===== config.mk =====
export PLATFORM = ihp-sg13g2
export DESIGN_NAME = booth_seq_mult
export DESIGN_NICKNAME = d
export VERILOG_FILES = /design/src/rtl/booth_seq_mult.sv
export SDC_FILE = /design/constraint.sdc
export NUM_CORES = 1
export LEC_CHECK = 0
export ABC_CLOCK_PERIOD_IN_PS = 1900
export BUFFER_PORTS_ARGS = -buffer_cell sg13g2_buf_1
export CAP_MARGIN = 40
export CORE_UTILIZATION = 50
export DETAILED_ROUTE_END_ITERATION = 16
export PLACE_DENSITY = 0.74
export SKIP_CTS_REPAIR_TIMING = 1
export SLEW_MARGIN = 20
export SYNTH_ARGS = -nofsm -noshare
export SYNTH_HDL_FRONTEND = slang
export SYNTH_SLANG_ARGS = --single-unit

===== constraint.sdc =====
create_clock -name clk -period 1.9 [get_ports clk]
set_input_delay 0.19 -clock clk [delete_from_list [all_inputs] [get_ports clk]]
set_output_delay 0.19 -clock clk [all_outputs]
set_load 0.005 [all_outputs]

===== src/rtl/booth_seq_mult.sv =====
// booth_seq_mult: multi-cycle radix-2 Booth multiplier with a start/done
// handshake. It retires one Booth step per clock, and a run-time sgn input
// selects signed or unsigned operands. The product register holds its value
// until the next completion.
module booth_seq_mult #(
    parameter int WIDTH = 8
) (
    input  logic                 clk,
    input  logic                 rst_n,
    input  logic                 start,
    input  logic                 sgn,
    input  logic [WIDTH-1:0]     a,
    input  logic [WIDTH-1:0]     b,
    output logic                 busy,
    output logic                 done,
    output logic [2*WIDTH-1:0]   product
);

    localparam int CW = $clog2(WIDTH + 2);
    localparam logic [CW-1:0] LAST_STEP = CW'(WIDTH);

    typedef enum logic [1:0] {
        S_IDLE,
        S_RUN,
        S_DONE
    } state_e;

    state_e               state_q, state_d;
    logic [WIDTH+1:0]     h_q, h_d;        // high accumulator, one guard bit beyond extension
    logic [WIDTH:0]       l_q, l_d;        // low accumulator, starts as the extended multiplier
    logic                 e_q, e_d;        // Booth history bit
    logic [WIDTH:0]       bext_q, bext_d;  // extended multiplicand
    logic [CW-1:0]        cnt_q, cnt_d;
    logic                 busy_q, busy_d;
    logic                 done_q, done_d;
    logic [2*WIDTH-1:0]   product_q, product_d;

    // One Booth step, computed from the current accumulator.
    logic [WIDTH+1:0]     bext_w;
    logic [WIDTH+1:0]     h_sum;
    logic [2*WIDTH+3:0]   shifted;         // {H, L, e} after the arithmetic shift

    assign bext_w = {bext_q[WIDTH], bext_q};

    // Add or subtract the multiplicand based on the Booth pair, then shift {H,L,e} right arithmetically.
    always_comb begin
        unique case ({l_q[0], e_q})
            2'b10:   h_sum = h_q - bext_w;
            2'b01:   h_sum = h_q + bext_w;
            default: h_sum = h_q;
        endcase
        shifted = $signed({h_sum, l_q, e_q}) >>> 1;
    end

    // Next-state, datapath and registered-output logic for the control FSM.
    always_comb begin
        // NOTE: every signal gets a default first, so no path through the case can infer a latch.
        state_d   = state_q;
        h_d       = h_q;
        l_d       = l_q;
        e_d       = e_q;
        bext_d    = bext_q;
        cnt_d     = cnt_q;
        busy_d    = busy_q;
        done_d    = 1'b0;
        product_d = product_q;

        unique case (state_q)
            S_IDLE, S_DONE: begin
                busy_d = 1'b0;
                if (start) begin
                    state_d = S_RUN;
                    busy_d  = 1'b1;
                    h_d     = '0;
                    l_d     = {sgn & a[WIDTH-1], a};
                    e_d     = 1'b0;
                    bext_d  = {sgn & b[WIDTH-1], b};
                    cnt_d   = '0;
                end else begin
                    state_d = S_IDLE;
                end
            end
            S_RUN: begin
                h_d   = shifted[2*WIDTH+3:WIDTH+2];
                l_d   = shifted[WIDTH+1:1];
                e_d   = shifted[0];
                cnt_d = cnt_q + 1'b1;
                if (cnt_q == LAST_STEP) begin
                    state_d   = S_DONE;
                    busy_d    = 1'b0;
                    done_d    = 1'b1;
                    product_d = shifted[2*WIDTH:1];
                end
            end
            default: begin
                state_d = S_IDLE;
                busy_d  = 1'b0;
            end
        endcase
    end

    // State and datapath registers; an asynchronous reset aborts any operation in flight.
    always_ff @(posedge clk or negedge rst_n) begin
        if (!rst_n) begin
            // NOTE: the accumulator is a handful of flops rather than a memory array, so resetting it is cheap and keeps the state fully defined.
            state_q   <= S_IDLE;
            h_q       <= '0;
            l_q       <= '0;
            e_q       <= 1'b0;
            bext_q    <= '0;
            cnt_q     <= '0;
            busy_q    <= 1'b0;
            done_q    <= 1'b0;
            product_q <= '0;
        end else begin
            // NOTE: non-blocking assignments make every register update from pre-edge values, whatever the statement order.
            state_q   <= state_d;
            h_q       <= h_d;
            l_q       <= l_d;
            e_q       <= e_d;
            bext_q    <= bext_d;
            cnt_q     <= cnt_d;
            busy_q    <= busy_d;
            done_q    <= done_d;
            product_q <= product_d;
        end
    end

    assign busy    = busy_q;
    assign done    = done_q;
    assign product = product_q;

endmodule


==> results.md, run 1 <==
* Initial antenna violation count at 0
* Cell area after layout at 6367 sq um
* Setup_tns at -0.2251 ns
* Peak Freq at 506.9 MHz
* Synth cell count leaders: dfrbpq_1 (51), nand2_1 (47), o21ai_1 (44)
* Worst min path class: in2reg
* Post-Synthesis Cell Area at 5608 sq um
* Placed inst area at 5946 sq um
* RSZ-0062 raised after global routing: yes
* Synthesized area per cell at 15.75 sq um
* Vias in the first global route at 2750
* Num rows at 27
* Top-area cell type share of the netlist area at 44.55%
* Drt wl/cell at 23.15 microns
* Multi-input gate area at 2800 sq um
* Worst Skew at 0.007890 ns
* Setup violators final at 6
* Starting Density at 52.04%
* DR iter-0 viols at 203
* Register area share after synthesis at 44.55%
* Synthesized instance count at 356
* FF+latch area at 2504 sq um
* Yosys top cell by area: dfrbpq_1
* Fillers at 605
* Outcome: complete, but fails checks
* Final min period at 1.973 ns
* Layout cell share with drive strength beyond 1 at 9.649%
* Critical path class: reg2reg
* Synth Register Bits at 51
* Final Max Slew Viols at 0
* Largest cells by area after synthesis: dfrbpq_1 (45%), o21ai_1 (7.1%), nand2_1 (6.1%)
* Die span in x at 140.9 microns
* Slew headroom at 84.93%
* CTS tree: built
* Residual DRC at 0
* Clock buffer depth at 2
* Setup crit end kind: flip-flop
* Final Hold Fails at 0
* Metal3 wire length at 4.576 mm
* DR pass1 iterations at 4
* Nets at 473
* Synth Warn # at 1
* Worst-Skew Late Latency at 0.24 ns
* Hold WS at 0.1012 ns
* Period Utilization, post-route at 103.8%
* Drt total wl at 10.56 mm
* N_diodes at 0
* Final worst slack at -0.07265 ns
* Total grt overflow at 0
* Max_cap viols at 0
* Max-fanout violation count at 0
* CTS buffer count at 9
* Critical Path RT at 2.01 ns
* Slew @ Worst Pin at 0.3779 ns
* N_taps at 0
* Top-count cell post-synth: dfrbpq_1
* Distinct cells, synth at 36
* IO Pins at 38
* Detailed Place HPWL at 7.851 mm
* CTS sink cnt at 51
* Metal4 wire length at 442 microns
* Die ar. at 19860 sq um
* Mapped Nets at 376
* First-pass GRT wire length at 16.79 mm
* Largest net degree at the start of global routing at 9
* Routed Antenna Nets at 0
* # port buffers at 37
* Crit-path max FO at 8
* Placer Congestion at 0.4887
* Core Region at 10780 sq um
* Setup crit start kind: flip-flop
* Metal2 wire length at 5.537 mm
* Total global-route track usage at 7.352%
* Htree depth at 3
* Die H at 140.9 microns
* Failing checks: setup timing
* CTS clk-pin slew, worst paths at 0.05 ns
* Syn-to-layout area delta at 13.52%
* CTS root buffer: buf_4
* Vias at 2855
* Most used DFF post-synth: dfrbpq_1
* Vias per Instance at 6.261
* Critical Path AT at 2.09 ns
[layout by cell type (no fill, tap or decap), types with 5 or more instances in the layout]
cell type,count
nand2b_1,5
nor2_1,17
dfrbpq_1,48
nand2_1,46
a21oi_1,19
nand3_1,14
buf_2,6
mux2_1,13
nor4_2,5
and2_1,11
nor3_1,15
a22oi_1,6
a221oi_1,6
buf_1,98
o21ai_1,44
buf_4,9
xnor2_1,14
a21o_1,5
inv_1,22
nand4_1,8
[flip-flops by register name, indices dropped and copies added, names as in the netlist]
signal / flops
cnt_q: 4
h_q: 9
done: 1
e_q: 1
product: 16
l_q: 9
busy: 1
state_q: 1
bext_q: 9
[logic make-up (layout without fill, tap and decap cells)]
logic type | after synthesis | after routing | synth area share [%]
mux | 13 | 13 | 4.206
buf+inv | 37 | 137 | 6.956
compound gates | 84 | 84 | 14.78
xor+xnor | 17 | 17 | 4.400
simple gates | 154 | 154 | 25.11
flops | 51 | 51 | 44.55
[metal layers]
layer   vias up  part of all wire, %  GRT usage (%)
Metal5        -                0.019              0
Metal4        2                  4.2        0.09365
Metal3       85                   43          11.49
Metal2     1278                   52          18.66
Metal1     1490                    -              -
[final timing paths]
check	start	to	slack, ns	depth (start not counted)
max	bext_q[0]	h_q[6]	-0.07	13
min	b[5]	bext_q[5]	0.10	3
max reg2reg	bext_q[0]	h_q[6]	-0.07	13
min reg2reg	product[14]	product[14]	0.29	2
max in group asynchronous	rst_n	h_q[2]	1.14	3
min in group asynchronous	rst_n	e_q	0.24	1
[area by class of cell]
class                      count  area share, %
inverter                      17          1.453
clock buffer                   9          2.052
clock inverter                 5         0.4275
multi-input combinational    268          43.97
timing repair buffer         106          12.77
sequential                    51          39.33
[critical path, stage by stage (launching register included)]
cell	delay, ns
dfrbpq_2	0.20
buf_8	0.08
nor4_2	0.22
buf_1	0.14
nor2_2	0.04
xnor2_1	0.19
nor4_2	0.09
or2_1	0.14
nor4_2	0.14
buf_2	0.12
a21o_1	0.14
nand2_2	0.11
mux2_1	0.16
nand4_1	0.09
[through the flow]
| stage | setup slack [ns] | cells | util [%] |
|---|---|---|---|
| finish | -0.07265 | 456 | 59.07 |
| global route | -0.2050 | 456 | 59.07 |
| CTS | -0.05308 | 435 | 56.63 |
| detailed placement | -0.02786 | 421 | 55.17 |
| global placement | 0.05001 | 421 | 55.17 |
| floorplan | 0.05193 | 356 | - |
Power of run 1 is left out: the tool's default activity adds up to more than one toggle a clock period on the data nets, which glitch-free logic cannot reach.
==> run 2, diff against run 1 <==
Settings changed: BUFFER_PORTS_ARGS -buffer_cell sg13g2_buf_1 to unset, DONT_BUFFER_PORTS set to 1, PLACE_DENSITY 0.74 to 0.7.
==> results.md, run 2 (synthesis gave the netlist of run 1 again) <==
* Critical path class: reg2reg
* Setup violators final at 0 (-6)
* Max-fanout violation count at 0 (unchanged)
* DP Worst Slack at -0.08299 ns (-0.05513 ns)
* N_diodes at 0 (unchanged)
* Final Max Slew Viols at 0 (unchanged)
* Routed Antenna Nets at 0 (unchanged)
* IO Pins at 38 (unchanged)
* Detailed Place HPWL at 7.385 mm (-5.9%)
* CTS root buffer: buf_4
* CTS tree: built
* Placer Congestion at 0.4840 (-0.96%)
* # port buffers at 0 (-100%)
* Max_cap viols at 0 (unchanged)
* Final min period at 1.858 ns (-0.1150 ns)
* Crit-path max FO at 5 (-3)
* First-pass GRT wire length at 16.14 mm (-3.9%)
* Worst-Skew Late Latency at 0.23 ns (about the same)
* Setup crit start kind: flip-flop
* Initial antenna violation count at 0 (unchanged)
* Core Region at 10780 sq um (unchanged)
* Total global-route track usage at 7.067% (-0.29 points)
* Syn-to-layout area delta at 8.056%
* Slew @ Worst Pin at 0.3568 ns (-0.02111 ns)
* Die H at 140.9 microns (unchanged)
* Hold WS at 0.04509 ns (-0.05607 ns)
* Period Utilization, post-route at 97.77% (-6.1 points)
* Total grt overflow at 0 (unchanged)
* Vias in the first global route at 2659 (-3.3%)
* Worst Skew at 0.01074 ns (+0.002848 ns)
* Slew headroom at 85.77% (+0.84 points)
* Clock buffer depth at 2 (unchanged)
* Layout cell share with drive strength beyond 1 at 12.14% (+2.5 points)
* Critical Path RT at 2.00 ns (about the same)
* Vias per Instance at 6.529 (+4.3%)
* DR iter-0 viols at 222 (+9.4%)
* DR pass1 iterations at 5 (+1)
* Final Hold Fails at 0 (unchanged)
* Nets at 429 (-9.3%)
* CTS buffer count at 9 (unchanged)
* Htree depth at 3 (unchanged)
* Residual DRC at 0 (unchanged)
* Max FFs per register at 16 (unchanged)
* Starting Density at 52.04% (unchanged)
* Outcome: completed
* CTS clk-pin slew, worst paths at 0.06 ns (about the same)
* N_taps at 0 (unchanged)
* CTS sink cnt at 51 (unchanged)
* Critical Path AT at 1.96 ns (-0.13 ns)
* Vias at 2690 (-5.8%)
* Drt wl/cell at 25.01 microns (+8.0%)
* Commonest cells after routing, fill and taps aside: buf_1 (53), nand2_1 (47), dfrbpq_1 (45)
* Peak Freq at 538.3 MHz (+6.2%)
* Num rows at 27 (unchanged)
* Final worst slack at 0.04239 ns (+0.1150 ns)
* Die span in x at 140.9 microns (unchanged)
* RSZ-0062 raised after global routing: yes
* Most common cell after layout, fill and taps aside: buf_1
* Die ar. at 19860 sq um (unchanged)
* Drt total wl at 10.31 mm (-2.4%)
* Setup crit end kind: flip-flop
* Worst min path class: in2reg
* Largest net degree at the start of global routing at 52 (+43)
[run 2: stage by stage]
stage	cell area [sq um]	setup TNS (ns)	instances	utilization, %
after global routing	6060	-0.3261	412	56.23
after CTS	5757	-0.3549	389	53.42
final	6060	0	412	56.23
after floorplan	5608	0	356	-
after detailed placement	5599	-0.2263	375	51.95
after global placement	5599	-0.00004308	375	51.95
[run 2: layout make-up]
| type | instances | area (sq um) |
|---|---|---|
| sequential | 51 | 2509 |
| multi-input combinational | 268 | 2809 |
| timing repair buffer | 62 | 491.7 |
| inverter | 17 | 92.53 |
| clock inverter | 5 | 27.22 |
| clock buffer | 9 | 130.6 |
| fill | 626 | 4717 |
[run 2: worst max-delay path, stage by stage, from the launching register on]
cell and delay [ns]:
dfrbpq_2 0.20, nand2b_2 0.12, a221oi_1 0.19, buf_1 0.12, or3_1 0.11, a21o_2 0.14
a21oi_2 0.07, nor4_2 0.15, buf_2 0.12, a21o_1 0.13, nand2_2 0.10, mux2_1 0.17
nand4_1 0.11
[run 2: path summary, 6_finish.rpt]
| check | startpoint | to | slack [ns] | depth (start not counted) |
|---|---|---|---|---|
| max in group asynchronous | rst_n | product[13] | 1.80 | 0 |
| max reg2reg | l_q[0] | h_q[6] | 0.04 | 12 |
| max | l_q[0] | h_q[6] | 0.04 | 12 |
| min reg2reg | l_q[4] | l_q[3] | 0.30 | 2 |
| min in group asynchronous | rst_n | product[4] | 0.06 | 0 |
| min | b[3] | bext_q[3] | 0.05 | 2 |
[run 2: per-layer routing]
layer,GRT usage (%),wire (microns),up-vias
Metal5,0,0,-
Metal4,0.04683,499,0
Metal3,11.96,4645,81
Metal2,16.79,5160,1204
Metal1,-,-,1405
Power of run 2 is left out for the same reason.
==> run 3, diff against run 2 <==
Settings changed: CORE_UTILIZATION 50 to 28, PLACE_DENSITY 0.7 to unset.
==> results.md, run 3 (synthesis gave the netlist of run 1 again) <==
* CP Cell Sequence: nor2b_2 -> buf_1 -> nor4_2 -> nor3_2 -> buf_1 -> o21ai_1 -> nand3_1 -> buf_4 -> mux2_1 -> or3_1 -> a221oi_1 -> xnor2_1 -> o21ai_1
* CTS tree: built
* FF+latch area at 2506 sq um (-0.14%)
* Die span in x at 176.5 microns (+25%)
* Number of buffers and inverters on the critical path at 3 (+1)
* Crit-path max FO at 5 (unchanged)
* Layout cell share with drive strength beyond 1 at 11.74% (-0.40 points)
* Fillers at 1316 (+110%)
* Setup crit end kind: flip-flop
* N_taps at 0 (unchanged)
* Peak Freq at 526.2 MHz (-2.3%)
* Max_cap viols at 0 (unchanged)
* Residual DRC at 0 (unchanged)
* Htree depth at 3 (unchanged)
* IO Pins at 38 (unchanged)
* Nets at 426 (-0.70%)
* CTS buffer count at 9 (unchanged)
* Vias in the first global route at 2655 (-0.15%)
* Worst r2r path cells at 13 (+1)
* Cell area after layout at 6145 sq um (+1.4%)
* Critical path class: reg2reg
* Outcome: complete, but fails checks
* First-pass GRT wire length at 17.04 mm (+5.6%)
* Crit path depth at 13 (+1)
* Final Hold Fails at 0 (unchanged)
* Max-fanout violation count at 0 (unchanged)
* Vias per Instance at 6.743 (+3.3%)
* DR iter-0 viols at 245 (+10%)
* DR pass1 iterations at 4 (-1)
* Slowest CP cell: dfrbpq_2
* RSZ-0062 raised after global routing: yes
* Initial antenna violation count at 0 (unchanged)
* Total global-route track usage at 4.840% (-2.2 points)
* Slew headroom at 86.58% (+0.81 points)
* Critical Path AT at 1.95 ns (about the same)
* Detailed Place HPWL at 8.247 mm (+12%)
* Setup crit start kind: flip-flop
* Final Max Slew Viols at 0 (unchanged)
* Final worst slack at -0.0004627 ns (-0.04285 ns)
* Slew @ Worst Pin at 0.3366 ns (-0.02027 ns)
* Critical Path RT at 1.95 ns (-0.05 ns)
* Hold WS at 0.1031 ns (+0.05800 ns)
* # port buffers at 0 (unchanged)
* Syn-to-layout area delta at 9.576%
* Worst hold stages at 2 (unchanged)
* N_diodes at 0 (unchanged)
* Worst Skew at 0.003694 ns (-0.007045 ns)
* Die ar. at 31160 sq um (+57%)
* Largest stage delay on the critical path at 0.21 ns (about the same)
* Routed Antenna Nets at 0 (unchanged)
* Worst-Skew Late Latency at 0.18 ns (-0.05 ns)
* Clock buffer depth at 2 (unchanged)
* Placed inst area at 5621 sq um (+0.39%)
* Setup_tns at -0.0004627 ns (-0.0004627 ns)
* Die H at 176.5 microns (+25%)
* Vias at 2758 (+2.5%)
* Setup violators final at 1 (+1)
* CTS root buffer: buf_8
* Drt wl/cell at 27.60 microns (+10%)
* Worst min path class: in2reg
* Placer Congestion at 0.4700 (-2.9%)
* Final min period at 1.900 ns (+0.04285 ns)
* Failing checks: setup timing
* Period Utilization, post-route at 100.0% (+2.3 points)
* CTS clk-pin slew, worst paths at 0.03 ns (-0.03 ns)
* CTS sink cnt at 51 (unchanged)
* Reg2reg setup slack at -0.0005 ns (-0.04 ns)
* Multi-input gate area at 2821 sq um (+0.45%)
* Drt total wl at 11.29 mm (+9.5%)
* Num rows at 37 (+37%)
* Core Region at 19740 sq um (+83%)
* CP delay by family, top: simple AND/OR/NAND/NOR gates
* Commonest cells after routing, fill and taps aside: buf_1 (49), nand2_1 (47), dfrbpq_1 (47)
* Largest net degree at the start of global routing at 52 (unchanged)
* Most common cell after layout, fill and taps aside: buf_1
* Total grt overflow at 0 (unchanged)
* Max FFs per register at 16 (unchanged)
* Starting Density at 28.42% (-24 points)
==> run 3: final cells by class <==
cell class	count	share of cell area, %
Multi-Input combinational cell	268	45.91
Sequential cell	51	40.77
Timing Repair Buffer	59	7.913
Clock buffer	9	3.454
Inverter	17	1.506
Clock inverter	5	0.4429
==> run 3: worst paths after layout <==
kind,start,endpoint
max,e_q,product[13]
min,b[4],bext_q[4]
max reg2reg,e_q,product[13]
min reg2reg,l_q[5],l_q[4]
max in group asynchronous,rst_n,bext_q[2]
min in group asynchronous,rst_n,h_q[5]
==> run 3: routing by layer <==
metal / vias up / track usage (%) / routed length (microns)
Metal2: 1256 / 12.67 / 6090
Metal1: 1400 / - / -
Metal4: 0 / 0.4506 / 685
Metal3: 102 / 6.939 / 4514
Metal5: - / 0 / 0
==> run 3: through the flow <==
| step | setup slack (ns) | util [%] | cells |
|---|---|---|---|
| floorplan | 0.05193 | - | 356 |
| global placement | -0.07324 | 28.48 | 378 |
| detailed placement | -0.1124 | 28.48 | 378 |
| CTS | -0.1051 | 29.69 | 392 |
| global route | -0.1457 | 31.14 | 409 |
| finish | -0.0004627 | 31.14 | 409 |
Power of run 3 is left out for the same reason.
